`src/rtl/piso_serializer_pkg.sv`:
```
// ---------------------------------------------------------------------------
// piso_serializer_pkg
// Shared definitions for the parallel-in serial-out transmitter:
//   - state_t  : FSM state encodings (IDLE / SHIFT / GAP)
//   - clog2    : constant function used to size the bit counter
// ---------------------------------------------------------------------------
package piso_serializer_pkg;

  typedef enum logic [1:0] {
    ST_IDLE  = 2'd0,
    ST_SHIFT = 2'd1,
    ST_GAP   = 2'd2
  } state_t;

  // Ceiling log2 for elaboration-time sizing; callers pass value >= 2.
  function automatic int clog2(input int value);
    int result;
    int remaining;
    result    = 0;
    remaining = value - 1;
    while (remaining > 0) begin
      result    = result + 1;
      remaining = remaining >> 1;
    end
    return result;
  endfunction

endpackage

```
`src/rtl/piso_serializer.sv`:
```
// ---------------------------------------------------------------------------
// piso_serializer
// Parallel-in serial-out transmitter. Words arrive on a valid/ready handshake
// into a one-word holding register and are shifted out one bit per clock
// with first/last framing strobes. The holding register lets the next word
// wait while the current one is shifting, so words can run back to back.
//
// Ports:
//   clk       in   clock, all logic on posedge
//   rst       in   synchronous reset, active low
//   din       in   [WIDTH-1:0] parallel word
//   din_vld   in   din valid
//   din_rdy   out  holding register empty (forced 0 while in reset)
//   sdout     out  serial data bit (0 whenever sdout_vld is 0)
//   sdout_vld out  sdout carries a valid bit
//   sfirst    out  first bit of a word (qualified by sdout_vld)
//   slast     out  last bit of a word (qualified by sdout_vld)
//   busy      out  word in shifter or inter-word gap countdown active
// ---------------------------------------------------------------------------
module piso_serializer
  import piso_serializer_pkg::*;
#(
  parameter int WIDTH     = 8,
  parameter bit MSB_FIRST = 1'b1,
  parameter int GAP       = 0
) (
  input  logic             clk,
  input  logic             rst,
  input  logic [WIDTH-1:0] din,
  input  logic             din_vld,
  output logic             din_rdy,
  output logic             sdout,
  output logic             sdout_vld,
  output logic             sfirst,
  output logic             slast,
  output logic             busy
);

  localparam int             CW       = clog2(WIDTH);
  localparam logic [CW-1:0]  LAST_IDX = CW'(WIDTH - 1);
  localparam logic [7:0]     GAP_LOAD = (GAP > 0) ? 8'(GAP - 1) : 8'd0;

  state_t           state_reg, state_next;
  logic [WIDTH-1:0] hold_reg;
  logic             hold_full_reg, hold_full_next;
  logic [WIDTH-1:0] shift_reg, shift_next;
  logic [CW-1:0]    bit_cnt_reg, bit_cnt_next;
  logic [7:0]       gap_cnt_reg, gap_cnt_next;
  logic             load;
  logic             accept;

  logic sdout_reg, sdout_vld_reg, sfirst_reg, slast_reg, busy_reg;
  logic sdout_next, sdout_vld_next, sfirst_next, slast_next, busy_next;

  assign din_rdy = rst & ~hold_full_reg;
  assign accept  = din_vld & din_rdy;

  // Holding register data: only written on a handshake, so no reset needed.
  always_ff @(posedge clk) begin
    if (accept) begin
      hold_reg <= din;
    end
  end

  // State register, counters, shifter and registered outputs.
  always_ff @(posedge clk) begin
    if (!rst) begin
      state_reg     <= ST_IDLE;
      hold_full_reg <= 1'b0;
      shift_reg     <= '0;
      bit_cnt_reg   <= '0;
      gap_cnt_reg   <= '0;
      sdout_reg     <= 1'b0;
      sdout_vld_reg <= 1'b0;
      sfirst_reg    <= 1'b0;
      slast_reg     <= 1'b0;
      busy_reg      <= 1'b0;
    end else begin
      state_reg     <= state_next;
      hold_full_reg <= hold_full_next;
      shift_reg     <= shift_next;
      bit_cnt_reg   <= bit_cnt_next;
      gap_cnt_reg   <= gap_cnt_next;
      sdout_reg     <= sdout_next;
      sdout_vld_reg <= sdout_vld_next;
      sfirst_reg    <= sfirst_next;
      slast_reg     <= slast_next;
      busy_reg      <= busy_next;
    end
  end

  // Next-state logic. In SHIFT, bit_cnt_reg indexes the bit currently on
  // sdout and the shifter keeps that bit at its output end.
  always_comb begin
    state_next   = state_reg;
    load         = 1'b0;
    shift_next   = shift_reg;
    bit_cnt_next = bit_cnt_reg;
    gap_cnt_next = gap_cnt_reg;
    case (state_reg)
      ST_IDLE: begin
        if (hold_full_reg) begin
          load       = 1'b1;
          state_next = ST_SHIFT;
        end
      end
      ST_SHIFT: begin
        if (bit_cnt_reg == LAST_IDX) begin
          if (GAP > 0) begin
            state_next   = ST_GAP;
            gap_cnt_next = GAP_LOAD;
          end else if (hold_full_reg) begin
            load = 1'b1;
          end else begin
            state_next = ST_IDLE;
          end
        end else begin
          bit_cnt_next = bit_cnt_reg + CW'(1);
          shift_next   = MSB_FIRST ? (shift_reg << 1) : (shift_reg >> 1);
        end
      end
      ST_GAP: begin
        if (gap_cnt_reg == 8'd0) begin
          if (hold_full_reg) begin
            load       = 1'b1;
            state_next = ST_SHIFT;
          end else begin
            state_next = ST_IDLE;
          end
        end else begin
          gap_cnt_next = gap_cnt_reg - 8'd1;
        end
      end
      default: state_next = ST_IDLE;
    endcase

    if (load) begin
      shift_next   = hold_reg;
      bit_cnt_next = '0;
    end

    // A new accept keeps the register full even when the old word is
    // being moved into the shifter on the same edge.
    hold_full_next = accept | (hold_full_reg & ~load);
  end

  // Output logic: computed from next-state values so the registered
  // strobes line up with the cycle in which the shifter holds that bit.
  always_comb begin
    sdout_vld_next = (state_next == ST_SHIFT);
    sdout_next     = sdout_vld_next &
                     (MSB_FIRST ? shift_next[WIDTH-1] : shift_next[0]);
    sfirst_next    = sdout_vld_next & (bit_cnt_next == '0);
    slast_next     = sdout_vld_next & (bit_cnt_next == LAST_IDX);
    busy_next      = (state_next != ST_IDLE);
  end

  assign sdout     = sdout_reg;
  assign sdout_vld = sdout_vld_reg;
  assign sfirst    = sfirst_reg;
  assign slast     = slast_reg;
  assign busy      = busy_reg;

endmodule

```
`config.mk`:
```
export PLATFORM = asap7
export DESIGN_NAME = piso_serializer
export DESIGN_NICKNAME = d
export VERILOG_FILES = /design/src/rtl/piso_serializer_pkg.sv /design/src/rtl/piso_serializer.sv
export SDC_FILE = /design/constraint.sdc
export NUM_CORES = 1
export LEC_CHECK = 0
export BUFFER_PORTS_ARGS = -buffer_cell BUFx2_ASAP7_75t_R
export CAP_MARGIN = 25
export CORE_ASPECT_RATIO = 1.2
export CORE_MARGIN = 1
export CORE_UTILIZATION = 53
export CORNER = TC
export DETAILED_ROUTE_END_ITERATION = 16
export GPL_TIMING_DRIVEN = 0
export PLACE_DENSITY_LB_ADDON = 0.2
export SLEW_MARGIN = 30
export SYNTH_ARGS = -nofsm -noshare
export SYNTH_HDL_FRONTEND = slang
export SYNTH_SLANG_ARGS = --single-unit
```
`constraint.sdc`:
```
# times in ps, capacitances in fF
create_clock -name clk -period 240 [get_ports clk]
set_input_delay 48 -clock clk [delete_from_list [all_inputs] [get_ports clk]]
set_output_delay 48 -clock clk [all_outputs]
set_load 5 [all_outputs]
```
==> metrics.txt, run 1 <==
outcome=finished clean; synthesized area per cell=0.142 µm²; slowest cell on the critical path=DFFHQNx1; IO Pins=17; Worst Path Arrival=283 ps; Synth Flop Type=DFFHQNx1; drt via density=6.05; dpl hpwl=292 µm; Slew Limit Fails=0; Least-Margin Pin Slew=128 ps; Root Driver=BUFx2; FP Rows=27; Worst Setup End Kind=register; Synth async-reset ratio=0%; largest net degree at the start of global routing=11; leading area contributor after synthesis=DFFHQNx1; Post-Place Cells=242; M3 wire len=240 µm; first-pass GRT wire length=693 µm; share of the synthesized area in the top cell type=39.1%; unrepaired setup endpoints after global routing=yes; Antenna Violating Nets Remaining=0; WP data required=286 ps; via count=1640; Worst Path Buf+Inv=3; M4 wire len=25 µm; min Tclk post-route=238 ps; clock transition at the registers of the reported paths=31 ps; Setup TNS Final=0 ps; sequential share of the synthesized area=39.1%; routed wire length=421 µm; Synth Net Count=184; final hold violations=0; Synth cell types=33; CTS max path bufs=2; CP startpoint=gap_cnt_reg[2]$_SDFFE_PN0P_; RR Endpoint=shift_reg[5]$_SDFFE_PN0P_; slowest cell delay on critical path=59 ps; clock sink count=33; CTS tree=done; Die Span Y=9.47 µm; worst reg2reg startpoint=gap_cnt_reg[2]$_SDFFE_PN0P_; Initial Util=54.9%; WP depth=7; Rel. slew slack=60.0%; vias in the first global route=1619; critical-path maximum fanout=6; worst hold slack=13.2 ps; GPL Wtd Cong=0.501; final std cells w/o fill=271; cell family with most CP delay=simple AND/OR/NAND/NOR gates; clock skew=5.53 ps; Max VDD drop=2.84 mV; Worst Setup EP=shift_reg[5]$_SDFFE_PN0P_; Antenna Cells=0; Total GRT Usage=7.07%; core area=44.9 µm²; Hold Path Cell Cnt=2; total chip power=0.401 mW; nets=227; DRC violations left=0; R2R Setup Slk=2 ps; drt initial violations=25; total CTS buffers=5; Hold Buf Count CTS=0; gr ovfl total=0; startpoint types=register; Hold WC Path Type=input pin to register; # port buffers=15; router iterations before antenna repair=2; routed len/inst=1.55 µm; Pwr per Cell Area=13400 nW/µm²; Die Width=8.22 µm; H-tree depth=2; share of layout cells above drive strength 1=44.2%; worst skew pair latency=51 ps; Mapped Area=24.6 µm²; Critical Path, Cell by Cell=BUFx6f -> AND4x1 -> AND4x1 -> BUFx6f -> BUFx12f -> OA31x2 -> AOI21x1; Worst Reg-to-Reg Cells=7; M2 WL=142 µm; die area=77.8 µm²; flops & latches, synth=33; Layout area overhead=21.6%; critical path type=register to register; Leak=29.7 nW; top post-synthesis cells by area=DFFHQNx1 (39%), OA31x2 (6.2%), AO21x1 (5.3%); synth warn=1; max-cap violation count=0; crit share post-route=99.1%; post-synthesis cell count=173; maximum clock rate=4.20 GHz; final setup fails=0; Worst Min Path Start=din[6]
==> layout make-up <==
class	instances	area [µm²]
Multi-Input combinational cell	107	12.6
Inverter	20	0.948
Clock buffer	8	0.714
Tap cell	54	1.57
Buffer	13	1.52
Timing Repair Buffer	36	2.96
Sequential cell	33	9.65
Fill cell	251	14.9
==> stage by stage <==
stage	setup slack [ps]	instance area, µm²	utilization, %
2_1_floorplan	1.70	24.6	-
3_3_place_gp	-6.12	27.3	60.9
3_5_place_dp	-7.98	27.3	60.9
4_1_cts	-5.34	29.5	65.8
5_1_grt	-2.06	29.9	66.7
6_report	2.11	29.9	66.7
==> metal layers <==
metal	vias to the layer above	GRT usage (%)	share of wire [%]
M7	-	0	0
M6	0	0	0
M5	0	2.24	3.1
M4	13	3.16	5.9
M3	53	16.7	57
M2	892	12.0	34
M1	682	-	-
==> kinds of logic (layout without fill, tap and decap cells) <==
family / count (synthesis) / in the layout / share of synthesized area [%]
buf+inv: 33 / 77 / 9.89
flops: 33 / 33 / 39.1
simple gates: 54 / 54 / 23.4
compound gates: 51 / 51 / 26.3
xor+xnor: 2 / 2 / 1.30
==> worst register-to-register path, stage delays in order (launching register included) <==
cell and delay, ps:
DFFHQNx1 59, BUFx6f 21, AND4x1 28, AND4x1 40, BUFx6f 27, BUFx12f 21
OA31x2 27, AOI21x1 10
==> synth_stat cells (5+ instances only) <==
library cell  instances
OA21x2                6
DFFHQNx1             33
BUFx2                 6
AND3x1                5
INVx1                19
OR4x2                 5
NOR2x1               11
AO21x1               15
OAI21x1               9
OA31x2                7
AOI21x1               8
OR3x1                 6
AND4x1                7
AND2x2                6
==> worst min path at each step <==
stage | end | slack, ps
floorplan | hold_reg[0]$_DFFE_PP_ | 56
CTS | hold_reg[6]$_DFFE_PP_ | 12
global route | hold_reg[3]$_DFFE_PP_ | 8
global placement | gap_cnt_reg[7]$_SDFFE_PN0P_ | 64
detailed placement | gap_cnt_reg[7]$_SDFFE_PN0P_ | 64
finish | hold_reg[6]$_DFFE_PP_ | 13
==> power breakdown <==
group          internal, mW  switching (mW)
Combinational        0.0487          0.0519
Clock                0.0467          0.0527
Sequential            0.189          0.0123
==> layout by cell type, fill, tap and decap left out, drive strengths merged <==
master  synthesis  routed
NOR3            2       2
INV            20      20
OR4             7       7
AO31            1       1
NAND3           1       1
AND3            5       5
OA31            7       7
OR3             6       6
OAI21           9       9
OA21            6       6
AND5            2       2
OA211           2       2
DFFHQN         33      33
AND4            7       7
NAND2           4       4
XNOR2           2       2
BUF            13      57
AO211           1       1
NOR2           12      12
AND2            8       8
AO21           15      15
AOI21           8       8
AOI211          2       2
==> timing repair <==
action	in CTS	in global routing
setup buffers	15	4
setup endpoints to repair	11	9
resized for setup	2	3
pin swaps	2	13
cloned	2	1
(Power assumes the default switching activity.)
==> run 2: changes to the inputs <==
--- a/config.mk
+++ b/config.mk
@@ -9,11 +9,12 @@
 export CAP_MARGIN = 25
 export CORE_ASPECT_RATIO = 1.2
 export CORE_MARGIN = 1
-export CORE_UTILIZATION = 53
+export CORE_UTILIZATION = 25
 export CORNER = TC
 export DETAILED_ROUTE_END_ITERATION = 16
 export GPL_TIMING_DRIVEN = 0
 export PLACE_DENSITY_LB_ADDON = 0.2
+export SETUP_SLACK_MARGIN = 15.0
 export SLEW_MARGIN = 30
 export SYNTH_ARGS = -nofsm -noshare
 export SYNTH_HDL_FRONTEND = slang
==> run 2 against run 1 <==
- core utilization fell by 34 points
- global-route usage fell by 3.2 points
- clock power fell by 9.3%
- sequential power barely moved
- final cell count rose by 9.2%
- via count fell by 3.9%
- design area rose by 3.4%
- clock skew fell by 0.29 ps
- sequential cell count did not move
- fmax fell by 0.66%
- first-iteration DRC count rose by 16%
- non-clock buffer count rose by 1
- critical path type unchanged
- critical endpoint unchanged
==> metrics.txt, run 2 (synthesis results as in run 1) <==
IO Pins=17 (unchanged); nets=228 (+0.44%); Layout area overhead=25.7%; core area=95.0 µm² (+110%); first-pass GRT wire length=699 µm (+0.87%); Worst Min Path Start=din[1]; Hold Path Cell Cnt=2 (unchanged); Hold WC Path Type=input pin to register; Worst Reg-to-Reg Cells=6 (-1); Initial Util=25.9% (-29 points); worst reg2reg startpoint=gap_cnt_reg[1]$_SDFFE_PN0P_; final setup fails=0 (unchanged); WP data required=285 ps (about the same); leading cell type in the layout, fill and taps excluded=DFFHQNx1; share of layout cells above drive strength 1=45.4% (+1.2 points); CP startpoint=gap_cnt_reg[1]$_SDFFE_PN0P_; routed len/inst=1.46 µm (-5.8%); outcome=finished clean; routed wire length=433 µm (+2.9%); DRC violations left=0 (unchanged); critical-path maximum fanout=9 (+3); Leak=30.0 nW (+1.2%); slowest cell delay on critical path=72 ps (+13 ps); # port buffers=15 (unchanged); Least-Margin Pin Slew=126 ps (-1.53 ps); FILL cells=472 (+88%); setup slack after layout=0.516 ps (-1.59 ps); slowest cell on the critical path=DFFHQNx1; clock transition at the registers of the reported paths=33 ps (+2 ps); most frequent cells in the layout=DFFHQNx1 (30), BUFx2 (26), BUFx3 (23); total CTS buffers=5 (unchanged); Antenna Violating Nets Remaining=0 (unchanged); drt initial violations=29 (+16%); CP dominant cell by count=AND4x1; critical path type=register to register; CTS max path bufs=2 (unchanged); min Tclk post-route=239 ps (+1.59 ps); Root Driver=BUFx2; Max VDD drop=2.87 mV (+0.84%); die area=142 µm² (+83%); Slew Limit Fails=0 (unchanged); Antenna Cells=0 (unchanged); unrepaired setup endpoints after global routing=yes; WP depth=6 (-1); maximum clock rate=4.18 GHz (-0.66%); clock sink count=33 (unchanged); cell family with most CP delay=simple AND/OR/NAND/NOR gates; clock skew=5.24 ps (-0.291 ps); router iterations before antenna repair=3 (+1); H-tree depth=2 (unchanged); worst skew pair latency=52 ps (about the same); via count=1576 (-3.9%); Worst Setup End Kind=register; gr ovfl total=0 (unchanged); Worst Path Arrival=284 ps (about the same); final hold violations=0 (unchanged); Post-Place Cells=266 (+9.9%); Setup WS pre-CTS=-6.66 ps (+1.32 ps); drt via density=5.32 (-12%); startpoint types=register; Critical Path, Cell by Cell=AND4x1 -> AND4x1 -> BUFx6f -> BUFx12f -> OA31x2 -> AOI21x1; CTS tree=done; crit share post-route=99.8% (+0.66 points); Pwr per Cell Area=12700 nW/µm² (-4.9%); dpl hpwl=301 µm (+2.9%); Hold Buf Count CTS=0 (unchanged); max-cap violation count=0 (unchanged); Rel. slew slack=60.5% (+0.48 points); Total GRT Usage=3.89% (-3.2 points); GPL Wtd Cong=0.502 (+0.14%); largest net degree at the start of global routing=11 (unchanged); FP Rows=39 (+44%); final std cells w/o fill=296 (+9.2%); Die Width=11.1 µm (+35%); Die Span Y=12.9 µm (+36%); vias in the first global route=1519 (-6.2%); Worst Path Buf+Inv=2 (-1)
==> run 2: worst paths after layout <==
check | to | slack, ps
worst max-delay path | shift_reg[5]$_SDFFE_PN0P_ | 0.5
worst min-delay path | hold_reg[1]$_DFFE_PP_ | 14
worst max register to register | shift_reg[5]$_SDFFE_PN0P_ | 0.5
worst min register to register | shift_reg[0]$_SDFFE_PN0P_ | 64
==> run 2: timing repair <==
item,4_1_cts,5_1_grt
setup endpoints to repair,19,26
pin swaps,4,6
gates resized for setup,6,1
setup buffers,16,6
hold endpoints to repair,0,0
==> run 2: metrics by stage <==
| stage | setup TNS (ps) | hold WS (ps) | utilization [%] | power, mW | cell area, µm² |
|---|---|---|---|---|---|
| 2_1_floorplan | 0 | 56.2 | - | 0.290 | 24.8 |
| 3_3_place_gp | -9.10 | 64.1 | 29.7 | 0.305 | 28.2 |
| 3_5_place_dp | -7.98 | 64.5 | 29.7 | 0.305 | 28.2 |
| 4_1_cts | 0 | 11.7 | 32.0 | 0.396 | 30.4 |
| 5_1_grt | -26.5 | 8.84 | 32.6 | 0.410 | 31.0 |
| 6_report | 0 | 14.4 | 32.6 | 0.394 | 31.0 |
==> run 2: area by class of cell <==
class | instances | area, µm² | area share (%)
Inverter | 20 | 0.962 | 3.11
Buffer | 13 | 1.52 | 4.90
Tap cell | 78 | 2.27 | 7.35
Sequential cell | 33 | 9.67 | 31.2
Timing Repair Buffer | 37 | 3.16 | 10.2
Clock buffer | 8 | 0.627 | 2.03
Multi-Input combinational cell | 107 | 12.7 | 41.2
==> run 2: routing by layer <==
metal | vias to the layer above | wire length [µm] | GRT usage, %
M2 | 839 | 177 | 8.12
M7 | - | 0 | 0
M3 | 39 | 218 | 7.93
M1 | 684 | - | -
M4 | 14 | 22 | 1.53
M6 | 0 | 0 | 0
M5 | 0 | 14 | 1.40
==> run 2: report_power, final <==
part | internal, mW | total (mW) | switching (mW)
Sequential | 0.189 | 0.200 | 0.0117
Combinational | 0.0514 | 0.104 | 0.0523
Clock | 0.0369 | 0.0902 | 0.0533
Total | 0.277 | 0.394 | 0.117
==> run 3: changes to the inputs <==
--- a/config.mk
+++ b/config.mk
@@ -5,15 +5,16 @@
 export SDC_FILE = /design/constraint.sdc
 export NUM_CORES = 1
 export LEC_CHECK = 0
-export BUFFER_PORTS_ARGS = -buffer_cell BUFx2_ASAP7_75t_R
 export CAP_MARGIN = 25
 export CORE_ASPECT_RATIO = 1.2
 export CORE_MARGIN = 1
 export CORE_UTILIZATION = 25
 export CORNER = TC
 export DETAILED_ROUTE_END_ITERATION = 16
+export DONT_BUFFER_PORTS = 1
 export GPL_TIMING_DRIVEN = 0
 export PLACE_DENSITY_LB_ADDON = 0.2
+export REMOVE_ABC_BUFFERS = 1
 export SETUP_SLACK_MARGIN = 15.0
 export SLEW_MARGIN = 30
 export SYNTH_ARGS = -nofsm -noshare
==> constraint.sdc (replaced) <==
# times in ps, capacitances in fF
create_clock -name clk -period 240 [get_ports clk]
set_input_delay 48 -clock clk [delete_from_list [all_inputs] [get_ports clk]]
set_output_delay 48 -clock clk [all_outputs]
set_load 10 [all_outputs]
==> run 3 against run 2 <==
- final cell count shrank 4.7%
- combinational power is essentially flat
- sequential share of layout area grew 1.3 points
- critical path type unchanged
- largest power group unchanged
==> metrics.txt, run 3 (synthesis results as in run 1) <==
nets=215 (-5.7%); # port buffers=0 (-15); die area=142 µm² (unchanged); IO Pins=17 (unchanged); final std cells w/o fill=282 (-4.7%); Power Internal=0.267 mW (-3.5%); Initial Util=25.9% (unchanged); DRC violations left=0 (unchanged); Antenna Cells=0 (unchanged); Least-Margin Pin Slew=128 ps (+2.10 ps); WP data required=280 ps (-4 ps); clock transition at the registers of the reported paths=31 ps (-2 ps); M2 Track Usage GR=8.52% (+0.39 points); core area=95.0 µm² (unchanged); maximum clock rate=4.38 GHz (+5.0%); final setup fails=0 (unchanged); Hold WC Path Type=input pin to register; hold worst-path end=hold_full_reg$_SDFF_PN0_; Slew Limit Fails=0 (unchanged); routed wire length=458 µm (+5.8%); FP Rows=39 (unchanged); Worst Reg-to-Reg Cells=5 (-1); outcome=finished clean; Post-Place Cells=238 (-11%); total CTS buffers=5 (unchanged); Setup WS pre-CTS=-95.7 ps (-89.1 ps); final hold violations=0 (unchanged); slowest cell delay on critical path=71 ps (about the same); clock skew=4.17 ps (-1.07 ps); critical path type=register to register; GPL Wtd Cong=0.495 (-1.3%); M4 GRT Util=1.87% (+0.34 points); Worst Setup End Kind=register; unrepaired setup endpoints after global routing=yes; critical-path maximum fanout=7 (-2); Max VDD drop=1.95 mV (-32%); largest net degree at the start of global routing=17 (+6); drt via density=5.62 (+5.6%); Die Width=11.1 µm (unchanged); Gate power share=26.2% (about the same); router iterations before antenna repair=3 (unchanged); Die Span Y=12.9 µm (unchanged); Layout area overhead=21.3%; Seq pwr share=51.7% (+0.9 points); CTS max path bufs=2 (unchanged); Worst Path Buf+Inv=1 (-1); Pwr per Cell Area=13100 nW/µm² (+2.5%); clock sink count=33 (unchanged); vias in the first global route=1628 (+7.2%); via count=1586 (+0.63%); min Tclk post-route=228 ps (-11.4 ps); Leak=28.3 nW (-5.8%); max-cap violation count=0 (unchanged); share of layout cells above drive strength 1=45.6% (+0.18 points); dpl hpwl=269 µm (-10%); Setup TNS Final=0 ps (unchanged); grt M3 use=8.64% (+0.71 points); M2 WL=184 µm (+4.0%); Rel. slew slack=59.9% (-0.66 points); M3 wire len=230 µm (+5.5%); Worst Path Arrival=268 ps (-16 ps); H-tree depth=2 (unchanged); RR Endpoint=shift_reg[1]$_SDFFE_PN0P_; switching portion of total power=31.5% (+1.7 points); most frequent cells in the layout=DFFHQNx1 (26), BUFx3 (22), INVx1 (17); Worst Min Path Start=din_vld; setup slack after layout=11.9 ps (+11.4 ps); CTS tree=done; Most Crowded Layer GR=M3; cell family with most CP delay=simple AND/OR/NAND/NOR gates; Antenna Violating Nets Remaining=0 (unchanged); total chip power=0.390 mW (-1.1%); R2R Setup Slk=12 ps (+11 ps); Critical Path, Cell by Cell=AND4x1 -> AND4x2 -> BUFx6f -> OA21x2 -> OA31x2; worst reg2reg startpoint=gap_cnt_reg[7]$_SDFFE_PN0P_; Total GRT Usage=4.19% (+0.31 points); drt initial violations=25 (-14%); gr ovfl total=0 (unchanged); leading cell type in the layout, fill and taps excluded=DFFHQNx1; slowest cell on the critical path=DFFHQNx1; FILL cells=459 (-2.8%); Clk network pwr share=22.2% (-0.7 points); Hold Path Cell Cnt=1 (-1); startpoint types=register; Psw=0.123 mW (+4.5%); Root Driver=BUFx2; worst skew pair latency=51 ps (about the same); crit share post-route=95.0% (-4.8 points); worst hold slack=8.48 ps (-5.95 ps); routed len/inst=1.62 µm (+11%); M4 wire len=29 µm (+32%); first-pass GRT wire length=751 µm (+7.4%)
[run 3: metrics by stage]
step	instance area [µm²]	util (%)
finish	29.9	31.5
global route	29.9	31.5
global placement	25.4	26.8
floorplan	23.1	-
detailed placement	25.4	26.8
CTS	29.2	30.8
[run 3: worst max-delay path by stage]
stage | from | to | slack (ps) | cells past startpoint
floorplan | sdout_vld$_SDFF_PN0_ | shift_reg[1]$_SDFFE_PN0P_ | -65 | 4
global placement | sdout_vld$_SDFF_PN0_ | shift_reg[1]$_SDFFE_PN0P_ | -97 | 4
detailed placement | sdout_vld$_SDFF_PN0_ | shift_reg[1]$_SDFFE_PN0P_ | -96 | 4
CTS | gap_cnt_reg[0]$_SDFFE_PN0P_ | shift_reg[1]$_SDFFE_PN0P_ | 4 | 5
global route | bit_cnt_reg[0]$_SDFF_PN0_ | shift_reg[0]$_SDFFE_PN0P_ | 8 | 4
finish | gap_cnt_reg[7]$_SDFFE_PN0P_ | shift_reg[1]$_SDFFE_PN0P_ | 12 | 5
[run 3: layout make-up]
type / count / area [µm²] / share of cell area (%)
inverters: 20 / 0.991 / 3.32
repair buffers: 37 / 3.38 / 11.3
clock buffers: 7 / 0.554 / 1.85
flip-flops and latches: 33 / 9.72 / 32.6
well taps: 78 / 2.27 / 7.61
multi-input cells: 107 / 12.9 / 43.3
[run 3: power groups by stage]
| stage | sequential, mW | combinational, mW | clock [mW] |
|---|---|---|---|
| after floorplan | 0.209 | 0.0752 | 0 |
| after global placement | 0.211 | 0.0816 | 0 |
| after detailed placement | 0.211 | 0.0817 | 0 |
| after CTS | 0.202 | 0.101 | 0.0899 |
| after global routing | 0.203 | 0.108 | 0.0945 |
| final | 0.201 | 0.102 | 0.0865 |
[run 3: repair_timing]
item | CTS | global route
pin swaps | 7 | 11
hold endpoints to repair | 21 | 1
hold buffers | 9 | 1
resized for setup | 17 | 4
setup buffers | 23 | 4
endpoints found under the setup margin | 32 | 19
[run 3: metal layers]
layer / vias up / share of wire (%)
M1: 657 / -
M2: 867 / 40
M3: 45 / 50
M4: 17 / 6.3
M5: 0 / 3.1
M6: 0 / 0
M7: - / 0
